## src/rtl/dram_bist.sv

```systemverilog
// dram_bist: writes a selectable pattern to every DRAM page through the controller FIFOs, then
// reads each page back and checks it. Define DRAM_BIST_FIRST_ERR_EN to build first-failure capture.
module dram_bist #(
    parameter int LOG_DRAM_SIZE   = 10,
    parameter int PAGE_LEN        = 32,
    parameter int LOG_ADDR_SIZE   = LOG_DRAM_SIZE - $clog2(PAGE_LEN),
    parameter int LOG_REQ_SIZE    = 1 + LOG_ADDR_SIZE,
    parameter int MAX_OUTSTANDING = 4,
    parameter int ERR_CNT_W       = 8
) (
    input  logic                     clk,
    input  logic                     rst,
    input  logic                     start,
    input  logic [1:0]               mode,
    output logic                     frq_write_en,
    output logic [LOG_REQ_SIZE-1:0]  frq_write_data,
    input  logic                     frq_full,
    output logic                     fout_write_en,
    output logic [PAGE_LEN-1:0]      fout_write_data,
    input  logic                     fout_full,
    output logic                     fin_read_en,
    input  logic [PAGE_LEN-1:0]      fin_read_data,
    input  logic                     fin_empty,
    output logic                     busy,
    output logic                     done,
    output logic                     error,
    output logic [ERR_CNT_W-1:0]     err_count,
    output logic [LOG_ADDR_SIZE-1:0] first_err_addr,
    output logic [PAGE_LEN-1:0]      first_err_data
);

    localparam int                     OUT_W     = $clog2(MAX_OUTSTANDING + 1);
    localparam logic [OUT_W-1:0]       MAX_OUT   = OUT_W'(MAX_OUTSTANDING);
    localparam logic [LOG_ADDR_SIZE-1:0] LAST_PAGE = '1;

    typedef enum logic [1:0] {IDLE, WRITE, READ, DONE} state_t;

    function automatic logic [PAGE_LEN-1:0] pattern(input logic [1:0] m,
                                                    input logic [LOG_ADDR_SIZE-1:0] a);
        logic [PAGE_LEN-1:0] p0;
        logic [PAGE_LEN-1:0] one;
        p0  = PAGE_LEN'(a);
        one = PAGE_LEN'(1);
        case (m)
            2'd0:    return p0;
            2'd1:    return ~p0;
            2'd2:    return one << (int'(a) % PAGE_LEN);
            default: return a[0] ? {PAGE_LEN/2{2'b10}} : {PAGE_LEN/2{2'b01}};
        endcase
    endfunction

    state_t                   state_q, state_d;
    logic [1:0]               mode_q, mode_d;
    logic [LOG_ADDR_SIZE-1:0] wa_q, wa_d;
    logic [LOG_ADDR_SIZE:0]   ra_q, ra_d;
    logic [LOG_ADDR_SIZE-1:0] ca_q, ca_d;
    logic [OUT_W-1:0]         outst_q, outst_d;
    logic                     error_q, error_d;
    logic [ERR_CNT_W-1:0]     err_count_q, err_count_d;

    logic wr_issue;
    logic rd_issue;
    logic pop;
    logic mismatch;
    logic start_accept;

    always_comb begin
        // NOTE: every signal gets a default before any branch so no latch is inferred.
        state_d      = state_q;
        mode_d       = mode_q;
        wa_d         = wa_q;
        ra_d         = ra_q;
        ca_d         = ca_q;
        outst_d      = outst_q;
        error_d      = error_q;
        err_count_d  = err_count_q;

        start_accept = ((state_q == IDLE) || (state_q == DONE)) && start;
        wr_issue     = (state_q == WRITE) && !frq_full && !fout_full;
        rd_issue     = (state_q == READ) && !ra_q[LOG_ADDR_SIZE] && (outst_q < MAX_OUT) && !frq_full;
        pop          = (state_q == READ) && !fin_empty && (outst_q != '0);
        mismatch     = pop && (fin_read_data != pattern(mode_q, ca_q));

        case (state_q)
            IDLE, DONE: begin
                if (start_accept) begin
                    state_d     = WRITE;
                    mode_d      = mode;
                    wa_d        = '0;
                    ra_d        = '0;
                    ca_d        = '0;
                    outst_d     = '0;
                    error_d     = 1'b0;
                    err_count_d = '0;
                end
            end
            WRITE: begin
                if (wr_issue) begin
                    wa_d = wa_q + LOG_ADDR_SIZE'(1);
                    if (wa_q == LAST_PAGE) state_d = READ;
                end
            end
            READ: begin
                if (rd_issue) ra_d = ra_q + (LOG_ADDR_SIZE + 1)'(1);
                if (rd_issue && !pop)      outst_d = outst_q + OUT_W'(1);
                else if (!rd_issue && pop) outst_d = outst_q - OUT_W'(1);
                if (pop) begin
                    ca_d = ca_q + LOG_ADDR_SIZE'(1);
                    if (ca_q == LAST_PAGE) state_d = DONE;
                end
                if (mismatch) begin
                    error_d = 1'b1;
                    if (err_count_q != '1) err_count_d = err_count_q + ERR_CNT_W'(1);
                end
            end
            default: state_d = IDLE;
        endcase
    end

    always_ff @(posedge clk or posedge rst) begin
        if (rst) begin
            state_q     <= IDLE;
            mode_q      <= '0;
            wa_q        <= '0;
            ra_q        <= '0;
            ca_q        <= '0;
            outst_q     <= '0;
            error_q     <= 1'b0;
            err_count_q <= '0;
        end else begin
            state_q     <= state_d;
            mode_q      <= mode_d;
            wa_q        <= wa_d;
            ra_q        <= ra_d;
            ca_q        <= ca_d;
            outst_q     <= outst_d;
            error_q     <= error_d;
            err_count_q <= err_count_d;
        end
    end

    // The request FIFO is shared: WRITE pushes write requests, READ pushes read requests.
    assign frq_write_en    = wr_issue || rd_issue;
    assign frq_write_data  = (state_q == WRITE) ? LOG_REQ_SIZE'({wa_q, 1'b1})
                                                : LOG_REQ_SIZE'({ra_q[LOG_ADDR_SIZE-1:0], 1'b0});
    assign fout_write_en   = wr_issue;
    assign fout_write_data = pattern(mode_q, wa_q);
    assign fin_read_en     = pop;
    assign busy            = (state_q == WRITE) || (state_q == READ);
    assign done            = (state_q == DONE);
    assign error           = error_q;
    assign err_count       = err_count_q;

`ifdef DRAM_BIST_FIRST_ERR_EN
    logic [LOG_ADDR_SIZE-1:0] first_err_addr_q, first_err_addr_d;
    logic [PAGE_LEN-1:0]      first_err_data_q, first_err_data_d;

    always_comb begin
        first_err_addr_d = first_err_addr_q;
        first_err_data_d = first_err_data_q;
        if (start_accept) begin
            first_err_addr_d = '0;
            first_err_data_d = '0;
        end else if (mismatch && !error_q) begin
            first_err_addr_d = ca_q;
            first_err_data_d = fin_read_data;
        end
    end

    always_ff @(posedge clk or posedge rst) begin
        if (rst) begin
            first_err_addr_q <= '0;
            first_err_data_q <= '0;
        end else begin
            first_err_addr_q <= first_err_addr_d;
            first_err_data_q <= first_err_data_d;
        end
    end

    assign first_err_addr = first_err_addr_q;
    assign first_err_data = first_err_data_q;
`else
    assign first_err_addr = '0;
    assign first_err_data = '0;
`endif

endmodule

```

## config.mk

```make
export PLATFORM = ihp-sg13g2
export DESIGN_NAME = dram_bist
export DESIGN_NICKNAME = d
export VERILOG_FILES = /design/src/rtl/dram_bist.sv
export SDC_FILE = /design/constraint.sdc
export NUM_CORES = 1
export LEC_CHECK = 0
export BUFFER_PORTS_ARGS = -buffer_cell sg13g2_buf_4
export CAP_MARGIN = 20
export CORE_ASPECT_RATIO = 0.5
export CORE_MARGIN = 18
export CORE_UTILIZATION = 48
export DETAILED_ROUTE_END_ITERATION = 7
export GPL_ROUTABILITY_DRIVEN = 0
export HOLD_SLACK_MARGIN = 0.15
export PLACE_DENSITY = 0.74
export SYNTH_ARGS = -nofsm -noshare
export SYNTH_HDL_FRONTEND = slang
export SYNTH_SLANG_ARGS = --single-unit
```

## constraint.sdc

```tcl
create_clock -name clk -period 3.7 [get_ports clk]
set_input_delay 0.37 -clock clk [delete_from_list [all_inputs] [get_ports clk]]
set_output_delay 0.37 -clock clk [all_outputs]
set_load 0.1 [all_outputs]
```

==> impl_summary.md <==
Synthesis
In this run the mean area of a mapped cell was 12.3 um2. The number of different library cells used by synthesis comes to 38. The synthesis warning total is 1. The synthesized cell area is around 6700 um2. The commonest register cell after synthesis is sg13g2_dfrbpq_1. Synthesis inferred 32 register bits. The synthesized netlist cell count is 547. The proportion of synthesized chip area in sequential cells is 0.234.

Global routing
The largest net degree at the start of global routing is 9. The Metal4 routing resource usage after global routing is 0.00114. For this run, global-route usage on Metal2 was measured as 0.217. For this run the aggregate overflow at the end of global routing stands at 0. The number of antenna violations at the first check in global routing is 0. The number of global-route vias before repair came to a little over 4000. The routing usage on Metal3 is 0.154. Metal2 is the most crowded layer. For this run, the total global-route usage over all layers was measured as 0.0911. The first-pass GRT wire length is 26.2 mm.

Die
The initial utilization of the core area, before any placement, comes to 0.507. In this run the standard cell core region covers 13200 um2. In this run the count of I/O pins placed on the die edge is 129.

Across the placement rows, the number of tap cells is 0. Measured along the y axis, the die boundary spans 120 um. The die is just over 200 um wide. The area of the die is 24300 um2. The total number of placement rows is 21.

Clocking
After clock tree synthesis, the clock-pin slew on the worst setup and hold paths is 20 ps. Hold repair after CTS inserted 0 buffers. The H-tree generated during clock tree synthesis spans 3 levels. The TritonCTS clock tree is built. The clock tree root driver cell is sg13g2_buf_8. Clock latency on the worst-skew pair, taken at its later pin, is 170 ps.

Counting every sink on the clock net gives 32. The setup fix buffers added after clock tree synthesis is 0. In this run, post-CTS repair resized a total of 0 instances. The CTS buffer count is 9. The clock passes through at most 2 buffers.

STA
Derived from the worst setup path, the maximum achievable clock frequency is 0.464 GHz. Summed over all failing endpoints, the final setup total negative slack is 0 ps. The total count of hold-check failures in the final report is 0. Headroom to the max-slew limit came out at 0.832. The number of max-fanout violations in the final report came to 0. The max-slew violation count is 0. The worst path needs between 2000 and 2500 ps of the cycle, external delays included.

The slew at the pin closest to its max-slew limit is 420 ps. The final clock skew is 1.71 ps. The share of the clock period used by the worst path is 0.582. Setup repair after global routing left no endpoint under its margin. Setup violations remaining at the end of the flow were counted as 0.

Setup path
The cell class contributing the biggest share of worst-path delay is simple AND/OR/NAND/NOR gates. The cell with the biggest individual delay on the critical path is sg13g2_dfrbpq_1. The peak fanout along the critical path is 7.

The critical path contains buffers and inverters numbering 2 combined. At the worst endpoint, the required time is 3750 ps. In this run the critical register-to-register path is launched from ca_q[1]. The worst setup path category is register to register.

STA puts the critical path data arrival time at 2200 ps. In this design, the stage delay of the slowest critical-path cell is around 220 ps. The most critical setup path has its startpoint at ca_q[1]. The critical path capture point type is a register.

The worst setup path is launched from a register. Walking the worst path, the cells encountered are buf_1 -> buf_1 -> or2_1 -> nor3_1 -> mux2_1 -> a221oi_1 -> and4_1 -> nand4_1 -> and2_1 -> mux2_1.

Route
In the routed design, unresolved DRC markers number 0. The per-cell via count in the routed design is 6.21. The count of nets left with antenna violations after detail routing is 0.

The number of optimization iterations in the first detailed-route pass is 4. The wire length per cell after detailed routing is between 20 and 30 um. Wires add up to 16.5 mm. The number of vias after detailed routing is just under 4000. The first routing iteration left 285 violations.

Placement
The half-perimeter wire length of the detailed placement result is 13.7 mm. During placement, the flow inserted port buffers numbering just over 90.

Pwr
The cell leakage power is approximately 370 nW. The completed layout was analyzed and its total power is just under 0.003 W. IR analysis of the VDD net gives a maximum drop of 0.00783 V. The power per standard cell area is 369 nW/um2.

Worst hold path
The start point of the worst hold path is err_count[5]. The path type of the worst min-delay path is register to register.

Finish
Relative to the synthesized area, the layout overhead comes to 18.0%. 0 antenna diodes ended up in the layout. In the final layout, the share of cells above drive strength 1 is 0.186. The layout net count is just under 700.

Status
The run finished with clean final reports.

Job
The reported max-cap violation count is 0.
power by group:
part,internal [W],switching [W],total (W)
logic,0.000537,0.00149,0.00203
clock network,0.000178,0.0000935,0.000272
registers,0.000566,0.0000561,0.000622
state kept, by name, indices dropped and copies added, names as in the netlist:
register and count:
ca_q 5, err_count 8, error 1, mode_q 2
outst_q 3, ra_q 6, state_q 2, wa_q 5
metrics by stage:
stage / worst slack (ps) / utilization / instance area [um2] / instances / hold WS, ps
after floorplan: 1570 / - / 6970 / 583 / 281
after global placement: 1620 / 0.583 / 7700 / 631 / 291
after detailed placement: 1580 / 0.583 / 7700 / 631 / 300
after CTS: 1560 / 0.599 / 7910 / 640 / 308
after global routing: 1360 / 0.599 / 7910 / 640 / 323
final: 1550 / 0.599 / 7910 / 640 / 303
final timing paths:
path	cells after the start	slack, ps	endpoint
min in group asynchronous	2	490	ra_q[5]
max in group asynchronous	6	2370	err_count[5]
worst min register to register	2	300	err_count[5]
worst max-delay path	10	1550	err_count[0]
worst min-delay path	2	300	err_count[5]
worst max register to register	10	1550	err_count[0]
logic make-up after synthesis:
| group | share of synthesized area |
|---|---|
| compound gates | 0.207 |
| xor+xnor | 0.0325 |
| buf+inv | 0.166 |
| flops | 0.234 |
| mux | 0.0325 |
| other cells | 0.00108 |
| simple gates | 0.326 |
synth_stat cells, types with 9 or more instances:
cell type | instances | area [um2]
sg13g2_nand3_1 | 24 | 218
sg13g2_a21o_1 | 11 | 140
sg13g2_a221oi_1 | 13 | 189
sg13g2_buf_4 | 9 | 131
sg13g2_nand2_1 | 29 | 210
sg13g2_a21oi_1 | 37 | 336
sg13g2_dfrbpq_1 | 32 | 1570
sg13g2_nor2_1 | 40 | 290
sg13g2_nand2b_1 | 16 | 145
sg13g2_o21ai_1 | 73 | 662
sg13g2_mux2_1 | 12 | 218
sg13g2_inv_1 | 33 | 180
sg13g2_nor4_1 | 14 | 152
sg13g2_buf_1 | 64 | 464
sg13g2_nor3_1 | 26 | 236
metal layers:
layer,up-vias,part of all wire,wire (um)
Metal2,1837,0.49,8100
Metal3,91,0.48,7850
Metal1,2044,-,-
Metal5,-,0.00055,9
Metal4,2,0.032,530
layout by cell type (no fill, tap or decap), types with 13 or more instances in the layout:
| cell type | netlist | final |
|---|---|---|
| sg13g2_a21oi_1 | 37 | 37 |
| sg13g2_a221oi_1 | 13 | 13 |
| sg13g2_buf_1 | 64 | 46 |
| sg13g2_buf_4 | 9 | 91 |
| sg13g2_dfrbpq_1 | 32 | 32 |
| sg13g2_inv_1 | 33 | 33 |
| sg13g2_nand2_1 | 29 | 29 |
| sg13g2_nand2b_1 | 16 | 16 |
| sg13g2_nand3_1 | 24 | 24 |
| sg13g2_nor2_1 | 40 | 40 |
| sg13g2_nor3_1 | 26 | 26 |
| sg13g2_nor4_1 | 14 | 14 |
| sg13g2_o21ai_1 | 73 | 73 |
| sg13g2_tielo | 1 | 37 |
area by class of cell:
class / count / area, um2
Fill cell: 779 / 5310
Clock buffer: 9 / 212
Inverter: 35 / 194
Timing Repair Buffer: 137 / 1650
Multi-Input combinational cell: 390 / 4020
Tie cell: 37 / 269
Sequential cell: 32 / 1570
worst min-delay path: stages (launching register included):
cell             delay (ps)
sg13g2_dfrbpq_1         190
sg13g2_a21oi_1           50
sg13g2_a21oi_1           30
No activity file was read; power rests on OpenSTA's default activity.
